--- src/rtl/max7219_display.sv ---
// MAX7219 daisy-chain hex debug display: init sequence, then continuous digit refresh.
// Optional MAX7219_DP_EN: set DP on low-nibble digits to separate bytes.
module max7219_display #(
  parameter int NUM_CASCADES = 2,
  parameter int INTENSITY    = 1,
  parameter int CLK_DIV      = 4
) (
  input  logic        sysclk,
  input  logic        reset,
  input  logic [7:0]  frame [4*NUM_CASCADES],
  output logic        spi_clk,
  output logic        dout,
  output logic        cs,
  output logic        stop,
  output logic [10:1] pin
);

  localparam int NB       = 16 * NUM_CASCADES;
  localparam int GAP      = 2 * CLK_DIV;
  localparam int GAP_IDLE = (GAP > 3) ? GAP - 3 : 0;
  localparam int DW       = $clog2(GAP + 1);
  localparam int BW       = $clog2(NB + 1);
  localparam int GW       = $clog2(GAP + 1);

  typedef enum logic [1:0] {
    IDLE,
    LOAD,
    SHIFT,
    LATCH
  } state_t;

  state_t          state_q, state_d;
  logic [DW-1:0]   div_q, div_d;
  logic [BW-1:0]   bit_q, bit_d;
  logic [GW-1:0]   gap_q, gap_d;
  logic [NB-1:0]   sr_q, sr_d;
  logic [2:0]      idx_q, idx_d;
  logic            init_q, init_d;
  logic            spi_clk_q, spi_clk_d;
  logic            dout_q, dout_d;
  logic            cs_q, cs_d;

  logic [NB-1:0]   words;
  logic [DW-1:0]   div_inc;

  function automatic logic [7:0] hex_seg(input logic [3:0] n);
    logic [7:0] s;
    unique case (n)
      4'h0: s = 8'h7E;
      4'h1: s = 8'h30;
      4'h2: s = 8'h6D;
      4'h3: s = 8'h79;
      4'h4: s = 8'h33;
      4'h5: s = 8'h5B;
      4'h6: s = 8'h5F;
      4'h7: s = 8'h70;
      4'h8: s = 8'h7F;
      4'h9: s = 8'h7B;
      4'hA: s = 8'h77;
      4'hB: s = 8'h1F;
      4'hC: s = 8'h4E;
      4'hD: s = 8'h3D;
      4'hE: s = 8'h4F;
      default: s = 8'h47;
    endcase
    return s;
  endfunction

  function automatic logic [15:0] init_word(input logic [2:0] i);
    logic [15:0] w;
    unique case (i)
      3'd0:    w = 16'h0F00;
      3'd1:    w = 16'h0C01;
      3'd2:    w = 16'h0900;
      3'd3:    w = 16'h0B07;
      default: w = {8'h0A, 4'h0, 4'(INTENSITY)};
    endcase
    return w;
  endfunction

  // Build the per-chip words for the next transfer; farthest chip sits at the MSBs.
  always_comb begin
    logic [7:0] b;
    logic [3:0] nib;
    logic [7:0] seg;
    logic [7:0] addr;
    words = '0;
    b     = '0;
    nib   = '0;
    seg   = '0;
    addr  = 8'd8 - {5'b0, idx_q};
    for (int k = 0; k < NUM_CASCADES; k++) begin
      b   = frame[4*k + int'(idx_q[2:1])];
      nib = idx_q[0] ? b[3:0] : b[7:4];
      seg = hex_seg(nib);
`ifdef MAX7219_DP_EN
      if (idx_q[0]) seg[7] = 1'b1;
`endif
      words[16*k +: 16] = init_q ? init_word(idx_q) : {addr, seg};
    end
  end

  assign div_inc = div_q + 1'b1;

  // Transfer sequencer: gap, snapshot, bit shifting, latch and step advance.
  always_comb begin
    state_d   = state_q;
    div_d     = div_q;
    bit_d     = bit_q;
    gap_d     = gap_q;
    sr_d      = sr_q;
    idx_d     = idx_q;
    init_d    = init_q;
    spi_clk_d = spi_clk_q;
    dout_d    = dout_q;
    cs_d      = cs_q;
    unique case (state_q)
      IDLE: begin
        if (gap_q >= GW'(GAP_IDLE)) begin
          state_d = LOAD;
        end else begin
          gap_d = gap_q + 1'b1;
        end
      end
      LOAD: begin
        sr_d      = words;
        dout_d    = words[NB-1];
        cs_d      = 1'b0;
        spi_clk_d = 1'b0;
        div_d     = '0;
        bit_d     = '0;
        state_d   = SHIFT;
      end
      SHIFT: begin
        if (div_q == DW'(GAP - 1)) begin
          div_d     = '0;
          spi_clk_d = 1'b0;
          if (bit_q == BW'(NB - 1)) begin
            state_d = LATCH;
            cs_d    = 1'b1;
            dout_d  = 1'b0;
          end else begin
            bit_d  = bit_q + 1'b1;
            sr_d   = {sr_q[NB-2:0], 1'b0};
            dout_d = sr_q[NB-2];
          end
        end else begin
          div_d     = div_inc;
          spi_clk_d = (div_inc >= DW'(CLK_DIV));
        end
      end
      default: begin
        gap_d   = '0;
        state_d = (GAP > 2) ? IDLE : LOAD;
        if (init_q) begin
          if (idx_q == 3'd4) begin
            init_d = 1'b0;
            idx_d  = 3'd0;
          end else begin
            idx_d = idx_q + 1'b1;
          end
        end else begin
          idx_d = idx_q + 1'b1;
        end
      end
    endcase
  end

  // State and registered outputs; reset aborts any transfer and restarts init.
  always_ff @(posedge sysclk) begin
    if (reset) begin
      state_q   <= IDLE;
      div_q     <= '0;
      bit_q     <= '0;
      gap_q     <= '0;
      sr_q      <= '0;
      idx_q     <= '0;
      init_q    <= 1'b1;
      spi_clk_q <= 1'b0;
      dout_q    <= 1'b0;
      cs_q      <= 1'b1;
    end else begin
      state_q   <= state_d;
      div_q     <= div_d;
      bit_q     <= bit_d;
      gap_q     <= gap_d;
      sr_q      <= sr_d;
      idx_q     <= idx_d;
      init_q    <= init_d;
      spi_clk_q <= spi_clk_d;
      dout_q    <= dout_d;
      cs_q      <= cs_d;
    end
  end

  assign spi_clk = spi_clk_q;
  assign dout    = dout_q;
  assign cs      = cs_q;
  assign stop    = cs_q;
  assign pin     = {2'b00, init_q, idx_q, cs_q, cs_q, dout_q, spi_clk_q};

endmodule

--- config.mk ---
export PLATFORM = asap7
export DESIGN_NAME = max7219_display
export DESIGN_NICKNAME = d
export VERILOG_FILES = /design/src/rtl/max7219_display.sv
export SDC_FILE = /design/constraint.sdc
export NUM_CORES = 1
export LEC_CHECK = 0
export ABC_AREA = 1
export BUFFER_PORTS_ARGS = -buffer_cell BUFx2_ASAP7_75t_R
export CAP_MARGIN = 20
export CORE_MARGIN = 2
export CORE_UTILIZATION = 45
export CORNER = WC
export CTS_BUF_LIST = BUFx8_ASAP7_75t_R
export DETAILED_ROUTE_END_ITERATION = 7
export PLACE_DENSITY = 0.68
export SETUP_SLACK_MARGIN = 5.0
export SLEW_MARGIN = 15
export SYNTH_ARGS = -nofsm -noshare
export SYNTH_HDL_FRONTEND = slang
export SYNTH_SLANG_ARGS = --single-unit
--- constraint.sdc ---
# times in ps, capacitances in fF
create_clock -name sysclk -period 890 [get_ports sysclk]
set_input_delay 133.5 -clock sysclk [delete_from_list [all_inputs] [get_ports sysclk]]
set_output_delay 133.5 -clock sysclk [all_outputs]
set_load 1 [all_outputs]
**Yosys cells after proc, flatten, opt, wreduce, memory -nomap -nowiden**

Memories as Yosys holds them, arrays and structs flattened.
Cells that the tools add are included.

- Magnitude comparators: 4
- Equality and inequality tests: 13
- Bitwise operators: 3
- Muxes and demuxes: 37
- Add/subtract/negate cells: 6
- Reductions and logical operators: 10

Operators with widths:

| cell | count |
|---|---|
| greater-or-equal comparator 32 x 4 -> 1 bit (second input constant) | 2 |
| 2-to-1 mux 31 bit | 2 |
| one-hot mux 31 bit (2 select lines) | 1 |
| binary-select mux 8 bit (select 3 bit) | 2 |
| one-hot mux 11 bit (4 select lines) | 1 |
| 2-to-1 mux 16 bit | 2 |
| 2-to-1 mux 8 bit | 4 |
| inverter 2 -> 32 bit | 1 |
| inverter 4 -> 32 bit | 1 |
| 2-to-1 mux 4 bit | 4 |
| one-hot mux 4 bit (2 select lines) | 2 |
| 2-to-1 mux 6 bit | 2 |
| one-hot mux 6 bit (2 select lines) | 1 |
| inequality test 2 bit (second input constant) | 5 |
| AND reduction 3 bit | 3 |
| adder 4 x 1 -> 4 bit (second input constant) | 2 |
| greater-or-equal comparator 4 x 3 -> 1 bit (second input constant) | 2 |
| 2-to-1 mux 1 bit | 7 |
| adder 6 x 1 -> 6 bit (second input constant) | 1 |
| == test 3 x 2 -> 1 bit (second input constant) | 2 |
| == test 6 x 5 -> 1 bit (second input constant) | 1 |
| 2-to-1 mux 2 bit | 3 |
| 2-to-1 mux 3 bit | 2 |
| one-hot mux 1 bit (2 select lines) | 3 |
| 16 further kinds | 17 |

- Register bits: 54
- Memories kept: 2
- Input port bits: 66
- Output and inout bits: 14
- ROM bits: 224
- Logic and storage cells: 85

Memories:

| memory | depth | width | read ports | clocked after memory_dff | wr ports | RTL line | text |
|---|---|---|---|---|---|---|---|
| (no name shown) | 16 | 7 | 1 | 0 | 0 | 48 | `unique case (n)` |
| (no name shown) | 16 | 7 | 1 | 0 | 0 | 48 |  |

**Logic depth before layout (Yosys ltp)**

Gate-level depths: netlist (run 1).
An unclocked memory read counts as a cell.

- Depth in word-level cells: 9
- Mapped depth: 13
- Gate-level depth less buffers: 11

**Worst setup path after synthesis (run 1)**

Ideal clock, no wire load.

- Path kind: reg-to-reg
- From: register bit_q[0]
- To: register sr_q[17]
- Stages on the path, launching flop included: 14
- Path buffers: 2
- Period minus slack after synthesis: 495.3 ps
- Required time: 860.0 ps
- Library setup time: 30.0 ps
- Path slack: 394.7 ps
- Arrival: 465.3 ps
- Cell sequence: DFFHQNx1 -> NOR2x2 -> NAND2x2 -> NOR2x1 -> INVx2 -> NOR2x1 -> AOI21x1 -> NAND2x2 -> NAND2x2 -> INVx2 -> BUFx6f -> BUFx12f -> AO21x1 -> AOI21x1

- Cells in the longest elaborated chain, start to end: 3

RTL lines:

| what | RTL line | text |
|---|---|---|
| start: declaration | 34 | `logic [BW-1:0] bit_q, bit_d;` |
| start signal: assignment | 185 | `bit_q <= bit_d;` |
| == test 6 x 5 -> 1 bit | 138 | `if (bit_q == BW'(NB - 1)) begin` |
| inequality test 2 bit (no line) | - |  |
| AND reduction 3 bit (no line) | - |  |
| end signal: assignment | 187 | `sr_q <= sr_d;` |
| end: declaration | 36 | `logic [NB-1:0] sr_q, sr_d;` |

No other way between the ends.
A chain may end at the register's enable or synchronous reset.

**Worst setup path in the final report (run 1)**

- From: register state_q[0]
- To: register sr_q[14]

- Cells in the longest elaborated chain, start to end: 3
- Elaborated cells on any way between the ends: 7
- Those cells by class: eq/ne: 4; mux: 1; reduce/logical: 2

RTL lines:

| what | RTL line | text |
|---|---|---|
| start: declaration | 32 | `state_t state_q, state_d;` |
| start signal: assignment | 183 | `state_q <= state_d;` |
| == test 2 bit / == test 2 x 1 -> 1 bit (equally long branches) | 117 | `unique case (state_q)` |
| inequality test 2 bit (no line) / nonzero test 2 bit (equally long branches) | - |  |
| AND reduction 3 bit (no line) | - |  |

Several ways; a longest one is shown, not always the timed one.

==> out/qor.txt, run 1 <==
PwrDens -> 3648 nW/µm²
Crit. Startpoint -> state_q[0]$_SDFFE_PP0P_
FF-to-FF Start -> state_q[0]$_SDFFE_PP0P_
Cell Area, Placed -> 65.42 µm²
Filler Cells Inserted -> 710
Horiz. Die Dim -> 15.65 µm
Number of setup violations in the final report -> 0
Yosys warns -> 1
Area of the multi-input gates -> 39.13 µm²
Hold Crit Class -> reg2reg
Worst-path clk slew -> 30 ps
Grt total ovfl -> 0
Main combinational cell family by area after synthesis -> compound AO/OA/AOI/OAI gates
Synth area leader -> DFFHQNx1
Crit path kind -> reg2reg
Pleak -> 820.2 nW
GRT Util Overall -> 6.102%
DIE AREA -> 244.9 µm²
Number of diodes -> 0
Setup crit end kind -> register
Largest cells by area after synthesis -> DFFHQNx1 26%, NOR2x1 12%, OAI21x1 12%, AOI21x1 8.0%, OA21x2 6.2%
CTS H-tree lvls -> 2
Number of vias per cell -> 6.603
Drt initial violations -> 67
Min cycle time layout -> 635.5 ps
CTS root buf -> BUFx8
Area delta synth->final -> 9.357%
Fin. Hold Viols -> 0
Commonest non-fill, non-tap cells in the layout -> 84 x NOR2x1, 82 x BUFx2, 61 x OAI21x1
Post-synthesis cell area -> 61.08 µm²
Worst EP arrival -> 697 ps
Routed len/inst -> 1.857 µm
Post-synthesis adder-cell area fraction -> 0%
Die Y -> 15.65 µm
Share of layout cells above drive strength 1 -> 29.03%
Final RePlAce weighted congestion -> 0.5485
Nets@finish -> 623
Routed wire length -> 1192 µm
Least-Margin Pin Slew -> 249.1 ps
Rows -> 42
Worst hold start -> sr_q[7]$_SDFFE_PP0P_
Utilization after layout -> 50.97%
CTS tree -> built
Reg area -> 15.78 µm²
Synth unique cells -> 34
Vias in the first global route -> 4,110
Final instance area -> 66.79 µm²
Post-synthesis sequential area ratio -> 25.78%
First-pass detailed-route iteration total -> 2
CTS resizes -> 0
Worst slew margin -> 22.17%
# port buffers -> 77
Xor/xnor share of the synthesized area -> 0.5252%
Complex-gate fraction of the synthesized area -> 38.94%
FF-to-FF setup slack -> 255 ps
FF+latch count, synth -> 54
Antenna Nets Post-Route -> 0
Top cell type's share of synthesized area -> 25.78%
TritonCTS buffer count -> 5
Inst Count DP -> 634
Cells after Synth -> 514
Clock buffer depth -> 2
Worst Skew -> 6.041 ps
Leading cell type in the layout, fill and taps excluded -> NOR2x1
Outcome -> complete, no violations
Non-filler instance count after layout -> 642
RSZ-0062 raised after global routing -> no
WP data required -> 951 ps
Slew Limit Fails -> 0
Synthesized area per cell -> 0.1188 µm²
Sink Count -> 54
Core area -> 131.0 µm²
I/O pin cnt -> 80
DR DRC count -> 0
Cts hold-fix bufs -> 0
Final Cycle Share -> 71.40%
Pin count of the biggest net entering global routing -> 41
Peak VDD IR -> 1.258 mV
First-pass GRT wire length -> 2001 µm
Worst-Skew Late Latency -> 74 ps
Setup bufs post-CTS -> 0
Hold_ws -> 85.39 ps
Simple-gate share of the synthesized area -> 24.61%
Final TNS setup -> 0 ps
Via Count -> 4,239
CP max FO -> 35
Initial Utilization -> 46.61%
Max-cap violations -> 0
F_max -> 1574 MHz
CP Launch Type -> register
HPWL after detailed placement -> 951.4 µm
state kept, by name, indices dropped and copies added, names as in the netlist, 2 cells and up:
register  flops
bit_q         6
div_q         4
gap_q         4
idx_q         3
sr_q         31
state_q       2
stage by stage:
stage / setup WS (ps) / total power [mW]
final: 254.5 / 0.2437
after global routing: 220.7 / 0.2543
after CTS: 253.4 / 0.2455
after detailed placement: 258.7 / 0.2100
after global placement: 278.0 / 0.2083
after floorplan: 394.7 / 0.2046
Yosys cell counts:
master     n
INVx2      5
TIELOx1    1
AO32x1     2
BUFx4f     3
BUFx6f     2
NAND2x1   39
OA21x2    37
NAND2x2    3
AOI211x1  12
OAI21x1   61
OR3x1      5
AND5x1     1
AND2x2     7
BUFx12f    2
INVx3      3
OR2x2      1
NOR2x1    84
AOI22x1    1
AOI21x1   42
AOI221x1   1
AO22x1     2
NOR3x1     5
OAI22x1    6
BUFx2     35
DFFHQNx1  54
NOR2x2     3
XNOR2x2    1
BUFx3      6
NAND3x1    4
INVx1     32
OA211x2    8
XOR2x2     1
AO21x1    37
AND3x1     8
worst paths after layout:
path | cells past startpoint | endpoint
worst max-delay path | 9 | sr_q[14]$_SDFFE_PP0P_
worst min-delay path | 1 | sr_q[7]$_SDFFE_PP0P_
worst max register to register | 9 | sr_q[14]$_SDFFE_PP0P_
worst min register to register | 1 | sr_q[7]$_SDFFE_PP0P_
power by group:
| group | internal, mW | leakage (nW) | total (mW) | switching (mW) |
|---|---|---|---|---|
| Sequential | 0.0791 | 142 | 0.0878 | 0.00861 |
| Combinational | 0.0522 | 657 | 0.119 | 0.0661 |
| Clock | 0.0167 | 21.2 | 0.0369 | 0.0202 |
kinds of logic (layout without fill, tap and decap cells):
family,count (synthesis),after routing
compound gates,209,209
simple gates,160,160
xor+xnor,2,2
other cells,1,2
buf+inv,88,131
flops,54,54
worst max-delay path: stages (launching register included):
cell      delay [ps]
DFFHQNx1         126
INVx3             29
NOR2x2            45
INVx3             73
AO21x1            66
NAND2x2           49
NAND2x2           23
INVx2             90
BUFx2             75
AOI211x1          34
metal layers:
metal  share of wire [%]  GRT usage, %  routed length [µm]
M6                     0             0                   0
M4                    15         4.513                 181
M3                    45         11.22                 542
M2                    37         12.82                 446
M7                     0             0                   0
M5                   1.8         1.377                  21
final cells by class:
cell class / instances / area share (%)
Inverter: 40 / 2.860
Tap cell: 84 / 3.667
Clock buffer: 5 / 1.310
Timing Repair Buffer: 83 / 9.081
Multi-Input combinational cell: 371 / 58.59
Tie cell: 2 / 0.1310
Sequential cell: 54 / 23.62
Clock inverter: 3 / 0.7422
No activity file was read; power rests on OpenSTA's default activity.
==> inputs of run 2 (changes only) <==
--- a/config.mk
+++ b/config.mk
@@ -5,7 +5,7 @@
 export SDC_FILE = /design/constraint.sdc
 export NUM_CORES = 1
 export LEC_CHECK = 0
-export ABC_AREA = 1
+export ABC_AREA = 0
 export BUFFER_PORTS_ARGS = -buffer_cell BUFx2_ASAP7_75t_R
 export CAP_MARGIN = 20
 export CORE_MARGIN = 2
==> constraint.sdc (replaced) <==
# times in ps, capacitances in fF
create_clock -name sysclk -period 650 [get_ports sysclk]
set_input_delay 97.5 -clock sysclk [delete_from_list [all_inputs] [get_ports sysclk]]
set_output_delay 97.5 -clock sysclk [all_outputs]
set_load 1 [all_outputs]
==> run 2 against run 1 <==
  * Flip-flop and latch count stayed put
  * Clock power up 43%
  * Register-to-register slack got worse by 220 ps
  * Total power up 20%
  * Global-route usage decreased by 0.19 points
  * Cell count down 0.31%
  * First-iteration DRC count increased by 25%
  * Via count up 7.9%
  * Area after synthesis is 4.2% lower
  * Clock skew shrank 0.75 ps
==> out/qor.txt, run 2 <==
TritonCTS buffer count -> 5 (unchanged)
RSZ-0062 raised after global routing -> no
Grt total ovfl -> 0 (unchanged)
Cell mode on critical path -> OA211x2
First-pass GRT wire length -> 1942 µm (-2.9%)
Worst path cell trace -> INVx1 > OA211x2 > OR3x1 > NAND2x1 > XNOR2x2 > OA211x2 > OAI22x1
F_max -> 1619 MHz (+2.9%)
Wire length on M2 -> 504 µm (+13%)
Final RePlAce weighted congestion -> 0.5665 (+3.3%)
Hold_ws -> 80.51 ps (-4.890 ps)
Drt initial violations -> 84 (+25%)
Pin count of the biggest net entering global routing -> 53 (+29%)
DR WL M3 -> 538 µm (-0.74%)
I/O pin cnt -> 80 (unchanged)
Synthesized area per cell -> 0.1145 µm² (-3.6%)
Share of layout cells above drive strength 1 -> 39.07% (+10 points)
GRT Util Overall -> 5.914% (-0.19 points)
Post-synthesis cell area -> 58.52 µm² (-4.2%)
Sink Count -> 54 (unchanged)
Core area -> 125.5 µm² (-4.2%)
Fraction of registers with async set or reset after synthesis -> 0% (unchanged)
Number of vias per cell -> 7.150 (+8.3%)
# port buffers -> 77 (unchanged)
Worst EP arrival -> 663 ps (-33 ps)
Max-cap violations -> 0 (unchanged)
CTS resizes -> 0 (unchanged)
Fin. Hold Viols -> 0 (unchanged)
Die Y -> 15.40 µm (-1.6%)
Cells after Synth -> 511 (-0.58%)
Nets@finish -> 623 (unchanged)
Least-Margin Pin Slew -> 227.4 ps (-21.66 ps)
Reg with most FFs -> sr_q
CTS H-tree lvls -> 2 (unchanged)
Antenna Nets Post-Route -> 0 (unchanged)
Top cell type's share of synthesized area -> 26.91% (+1.1 points)
Initial Utilization -> 46.62% (about the same)
DR DRC count -> 0 (unchanged)
Cts hold-fix bufs -> 0 (unchanged)
Via Count -> 4,576 (+7.9%)
Slew Limit Fails -> 0 (unchanged)
Largest regs -> sr_q: 31 flops, bit_q: 6 flops
PwrDens -> 4524 nW/µm² (+24%)
Routed wire length -> 1230 µm (+3.2%)
Outcome -> complete, no violations
Largest cells by area after synthesis -> DFFHQNx1 27%, OA211x2 9.0%, NAND2x1 8.5%, OR3x1 6.3%, OA21x2 5.9%
Synth cell count leaders -> 57 x NAND2x1, 56 x INVx1, 54 x DFFHQNx1
Final TNS setup -> 0 ps (unchanged)
Clock buffer depth -> 2 (unchanged)
Worst-path clk slew -> 31 ps (+2 ps)
Post-synthesis sequential area ratio -> 26.91% (+1.1 points)
Routed wire length on M4 -> 152 µm (-16%)
Pleak -> 815.9 nW (-0.53%)
WP data required -> 695 ps (-256 ps)
Worst Skew -> 5.294 ps (-0.7465 ps)
Final Cycle Share -> 95.04% (+24 points)
Setup bufs post-CTS -> 0 (unchanged)
Crit path kind -> reg2reg
Reg2reg path depth -> 7 (-2)
Leading cell type in the layout, fill and taps excluded -> BUFx2
Routed len/inst -> 1.922 µm (+3.5%)
Most frequent cell after synthesis -> NAND2x1
Peak VDD IR -> 1.487 mV (+18%)
Most used DFF post-synth -> DFFHQNx1
Min cycle time layout -> 617.8 ps (-17.71 ps)
CTS root buf -> BUFx8
HPWL after detailed placement -> 950 µm (-0.15%)
Setup crit end kind -> register
Slowest stage delay, CP -> 128 ps (+2 ps)
Vias in the first global route -> 4,058 (-1.3%)
Hold depth -> 1 (unchanged)
CTS tree -> built
CP max FO -> 20 (-43%)
First-pass detailed-route iteration total -> 4 (+2)
Worst slew margin -> 28.94% (+6.8 points)
Synth area leader -> DFFHQNx1
DIE AREA -> 237.3 µm² (-3.1%)
Commonest non-fill, non-tap cells in the layout -> 85 x BUFx2, 57 x NAND2x1, 56 x INVx1
Slowest stage cell on the critical path -> DFFHQNx1
CP Launch Type -> register
FF+latch count, synth -> 54 (unchanged)
Number of diodes -> 0 (unchanged)
Area delta synth->final -> 10.44%
Worst-Skew Late Latency -> 72 ps (-2 ps)
Synth unique cells -> 36 (+5.9%)
Hold Crit Class -> reg2reg
Rows -> 41 (-2.4%)
Number of setup violations in the final report -> 0 (unchanged)
Yosys warns -> 1 (unchanged)
Horiz. Die Dim -> 15.40 µm (-1.6%)
Largest register FFs -> 31 (unchanged)
[run 2: cell types whose count changed after synthesis, sizes merged, moves of 6 or more]
cell   before  now
NOR2       87   23
OAI21      61    7
OA211       8   45
OR3         5   42
AOI21      42    9
AND2        7   26
INV        40   56
NAND2      42   57
AND4        0   12
AO21       37   29
OR4         0    8
AO221       0    6
[run 2: cell type report]
class                   count  area, µm²
fillers                   676      60.90
multi-input cells         351      36.28
flip-flops and latches     54      15.78
repair buffers             87      6.401
inverters                  56      2.449
well taps                  82      2.391
clock buffers               6      1.050
clock inverters             2     0.2041
tie cells                   2    0.08748
[run 2: layer usage]
layer	track usage (%)	up-vias	part of all wire, %
M1	-	1862	-
M2	13.52	2417	41
M3	10.66	251	44
M4	3.480	46	12
M5	1.343	0	2.8
M6	0	0	0
M7	0	-	0
[run 2: cells by family (layout without fill, tap and decap cells)]
| family | after synthesis | count (layout) | synth area share (%) |
|---|---|---|---|
| compound gates | 149 | 149 | 29.00 |
| xor+xnor | 6 | 6 | 1.644 |
| other cells | 1 | 2 | 0.07474 |
| fa+ha+maj | 2 | 2 | 0.4484 |
| simple gates | 194 | 194 | 30.89 |
| flops | 54 | 54 | 26.91 |
| buf+inv | 105 | 151 | 11.04 |
[run 2: path summary, 6_finish.rpt]
kind                                         endpoint                   from  slack [ps]
worst max register to register   sr_q[6]$_SDFFE_PP0P_  idx_q[0]$_SDFFE_PP0N_          32
worst min register to register  gap_q[3]$_SDFFE_PP0P_  gap_q[3]$_SDFFE_PP0P_          81
worst min-delay path            gap_q[3]$_SDFFE_PP0P_  gap_q[3]$_SDFFE_PP0P_          81
worst max-delay path             sr_q[6]$_SDFFE_PP0P_  idx_q[0]$_SDFFE_PP0N_          32
[run 2: worst max-delay path, delay by kind of cell, from the launching register on]
kind	cells	cell delay [ps]
AND/OR/NAND/NOR	2	114
AO/OA/AOI/OAI	3	170
flip-flops	1	128
buffers and inverters	1	102
XOR/XNOR	1	74
[run 2: through the flow]
| stage | std cells | cell area [µm²] | worst slack (ps) | util (%) | power (mW) |
|---|---|---|---|---|---|
| 2_1_floorplan | 512 | 58.57 | 114.8 | - | 0.2312 |
| 3_3_place_gp | 632 | 63.38 | 49.00 | 50.49 | 0.2417 |
| 3_5_place_dp | 632 | 63.38 | 39.95 | 50.49 | 0.2432 |
| 4_1_cts | 640 | 64.63 | 34.99 | 51.49 | 0.2938 |
| 5_1_grt | 640 | 64.63 | 10.47 | 51.49 | 0.3024 |
| 6_report | 640 | 64.63 | 32.21 | 51.49 | 0.2924 |
[run 2: where the power goes]
group	internal, mW	switching (mW)
logic	0.0567	0.0678
registers	0.104	0.0103
clock network	0.0262	0.0264
total	0.187	0.105
==> inputs of run 3 (changes only) <==
==> constraint.sdc (replaced) <==
# times in ps, capacitances in fF
create_clock -name sysclk -period 650 [get_ports sysclk]
set_input_delay 130 -clock sysclk [delete_from_list [all_inputs] [get_ports sysclk]]
set_output_delay 130 -clock sysclk [all_outputs]
set_load 1 [all_outputs]
==> run 3 against run 2 <==
  * Critical path depth unchanged
  * Total power shrank 1.9%
  * Maximum frequency decreased by 0.59%
  * Combinational power about the same
  * Sequential power about the same
  * Register-to-register slack worse by 4 ps
  * Critical endpoint unchanged
  * Highest routed layer unchanged
==> out/qor.txt, run 3 (synthesis results as in run 2) <==
Non-filler instance count after layout -> 640 (unchanged)
Clock buffer depth -> 2 (unchanged)
Hold EP -> gap_q[3]$_SDFFE_PP0P_
Setup crit end kind -> register
Worst r2r dst -> sr_q[6]$_SDFFE_PP0P_
Cell mode on critical path -> OA211x2
Share of layout cells above drive strength 1 -> 38.71% (-0.36 points)
FF-to-FF setup slack -> 29 ps (-4 ps)
Crit path kind -> reg2reg
Hold depth -> 1 (unchanged)
TritonCTS buffer count -> 5 (unchanged)
I/O pin cnt -> 80 (unchanged)
Routed wire length on M4 -> 161 µm (+5.9%)
Clock Power Share -> 16.3% (-1.7 points)
Core area -> 125.5 µm² (unchanged)
CTS H-tree lvls -> 2 (unchanged)
Utilization after layout -> 51.37% (-0.12 points)
First-pass detailed-route iteration total -> 3 (-1)
Worst slew margin -> 29.96% (+1.0 points)
Antenna Nets Post-Route -> 0 (unchanged)
DR DRC count -> 0 (unchanged)
Commonest non-fill, non-tap cells in the layout -> 83 x BUFx2, 58 x INVx1, 57 x NAND2x1
Pin count of the biggest net entering global routing -> 43 (-19%)
Sequential Power Share -> 40.0% (+0.8 points)
Largest register FFs -> 31 (unchanged)
Internal power -> 182.6 µW (-2.4%)
Largest regs -> sr_q: 31 flops, bit_q: 6 flops
DIE AREA -> 237.3 µm² (unchanged)
Final RePlAce weighted congestion -> 0.5654 (-0.19%)
Reg with most FFs -> sr_q
Number of setup violations in the final report -> 0 (unchanged)
Least-Margin Pin Slew -> 224.1 ps (-3.264 ps)
Final TNS setup -> 0 ps (unchanged)
Number of vias per cell -> 7.205 (+0.76%)
Tot Pwr -> 286.9 µW (-1.9%)
Via Count -> 4,611 (+0.76%)
RSZ-0062 raised after global routing -> no
Sw power -> 103.5 µW (-1.0%)
Wire length on M2 -> 495 µm (-1.8%)
Max-cap violations -> 0 (unchanged)
Worst-path clk slew -> 29 ps (-3 ps)
Area delta synth->final -> 10.19%
F_max -> 1609 MHz (-0.59%)
WP data required -> 695 ps (about the same)
Sink Count -> 54 (unchanged)
Final Cycle Share -> 95.61% (+0.56 points)
Rows -> 41 (unchanged)
CP max FO -> 20 (unchanged)
Reg area -> 15.78 µm² (unchanged)
Worst path cell trace -> INVx1 > OA211x2 > OR3x1 > NAND2x1 > XNOR2x2 > OA211x2 > OAI22x1
Vias in the first global route -> 4,016 (-1.0%)
First-pass GRT wire length -> 1967 µm (+1.3%)
Cts hold-fix bufs -> 0 (unchanged)
Routed len/inst -> 1.945 µm (+1.2%)
Slowest stage cell on the critical path -> DFFHQNx1
Pleak -> 813.8 nW (-0.25%)
Worst hold start -> gap_q[3]$_SDFFE_PP0P_
# port buffers -> 77 (unchanged)
Initial Utilization -> 46.62% (unchanged)
Worst path top cell family by delay -> compound AO/OA/AOI/OAI gates
Peak VDD IR -> 1.629 mV (+9.5%)
Slowest stage delay, CP -> 128 ps (about the same)
Routed wire length -> 1245 µm (+1.2%)
PwrDens -> 4449 nW/µm² (-1.7%)
Slew Limit Fails -> 0 (unchanged)
Drt initial violations -> 137 (+63%)
CTS resizes -> 0 (unchanged)
Combinational power share -> 43.7% (+0.9 points)
CTS root buf -> BUFx8
Buf/Inv on CP -> 1 (unchanged)
Reg2reg path depth -> 7 (unchanged)
Setup WS pre-CTS -> 38.20 ps (-1.749 ps)
Worst-Skew Late Latency -> 71 ps (about the same)
Horiz. Die Dim -> 15.40 µm (unchanged)
Net Sw Frac -> 36.06% (+0.32 points)
Number of diodes -> 0 (unchanged)
FF-to-FF Start -> idx_q[0]$_SDFFE_PP0N_
Area of the multi-input gates -> 36.28 µm² (unchanged)
HPWL after detailed placement -> 957.4 µm (+0.78%)
Worst Skew -> 4.424 ps (-0.8701 ps)
Inst Count DP -> 632 (unchanged)
Worst EP arrival -> 667 ps (+4 ps)
Die Y -> 15.40 µm (unchanged)
Min cycle time layout -> 621.5 ps (+3.666 ps)
GRT Util Overall -> 6.041% (+0.13 points)
Grt total ovfl -> 0 (unchanged)
Nets@finish -> 623 (unchanged)
Final worst setup slack -> 28.55 ps (-3.666 ps)
CP Launch Type -> register
Setup bufs post-CTS -> 0 (unchanged)
Filler Cells Inserted -> 711 (+5.2%)
Fin. Hold Viols -> 0 (unchanged)
Outcome -> complete, no violations
DR WL M3 -> 552 µm (+2.6%)
Leading cell type in the layout, fill and taps excluded -> BUFx2
Hold Crit Class -> reg2reg
CTS tree -> built
[run 3: layout make-up]
cell class	instances	area share, %
clock buffer	5	1.357
clock inverter	3	0.2713
inverter	56	3.798
multi-input combinational	351	56.25
sequential	54	24.46
tap	82	3.708
tie	2	0.1357
timing repair buffer	87	10.02
[run 3: worst max-delay path by stage]
stage	start	to	slack, ps	cells after the start
after detailed placement	idx_q[0]$_SDFFE_PP0N_	sr_q[6]$_SDFFE_PP0P_	38	7
after global placement	idx_q[0]$_SDFFE_PP0N_	sr_q[6]$_SDFFE_PP0P_	49	7
after global routing	idx_q[0]$_SDFFE_PP0N_	sr_q[6]$_SDFFE_PP0P_	7	7
after floorplan	bit_q[0]$_SDFFE_PP0P_	sr_q[16]$_SDFFE_PP0P_	115	8
after CTS	idx_q[0]$_SDFFE_PP0N_	sr_q[6]$_SDFFE_PP0P_	32	7
final	idx_q[0]$_SDFFE_PP0N_	sr_q[6]$_SDFFE_PP0P_	29	7
[run 3: layer usage]
metal  vias up  share of wire, %  GRT usage, %
M1        1862                 -             -
M5           0               2.8         1.394
M3         260                44         10.91
M4          46                13         3.821
M6           0                 0             0
M7           -                 0             0
M2        2443                40         13.53
[run 3: per-stage QoR]
stage / instance area [µm²] / hold slack (ps)
finish: 64.49 / 81.11
global route: 64.49 / 81.99
CTS: 64.49 / 81.72
detailed placement: 63.44 / 80.95
global placement: 63.44 / 79.46
floorplan: 58.57 / 76.92
[run 3: power groups by stage]
stage	Clock (mW)	Sequential (mW)	Combinational, mW
5_1_grt	0.0494	0.116	0.132
2_1_floorplan	0	0.116	0.115
3_3_place_gp	0	0.118	0.124
4_1_cts	0.0472	0.115	0.126
6_report	0.0466	0.115	0.125
3_5_place_dp	0	0.118	0.125
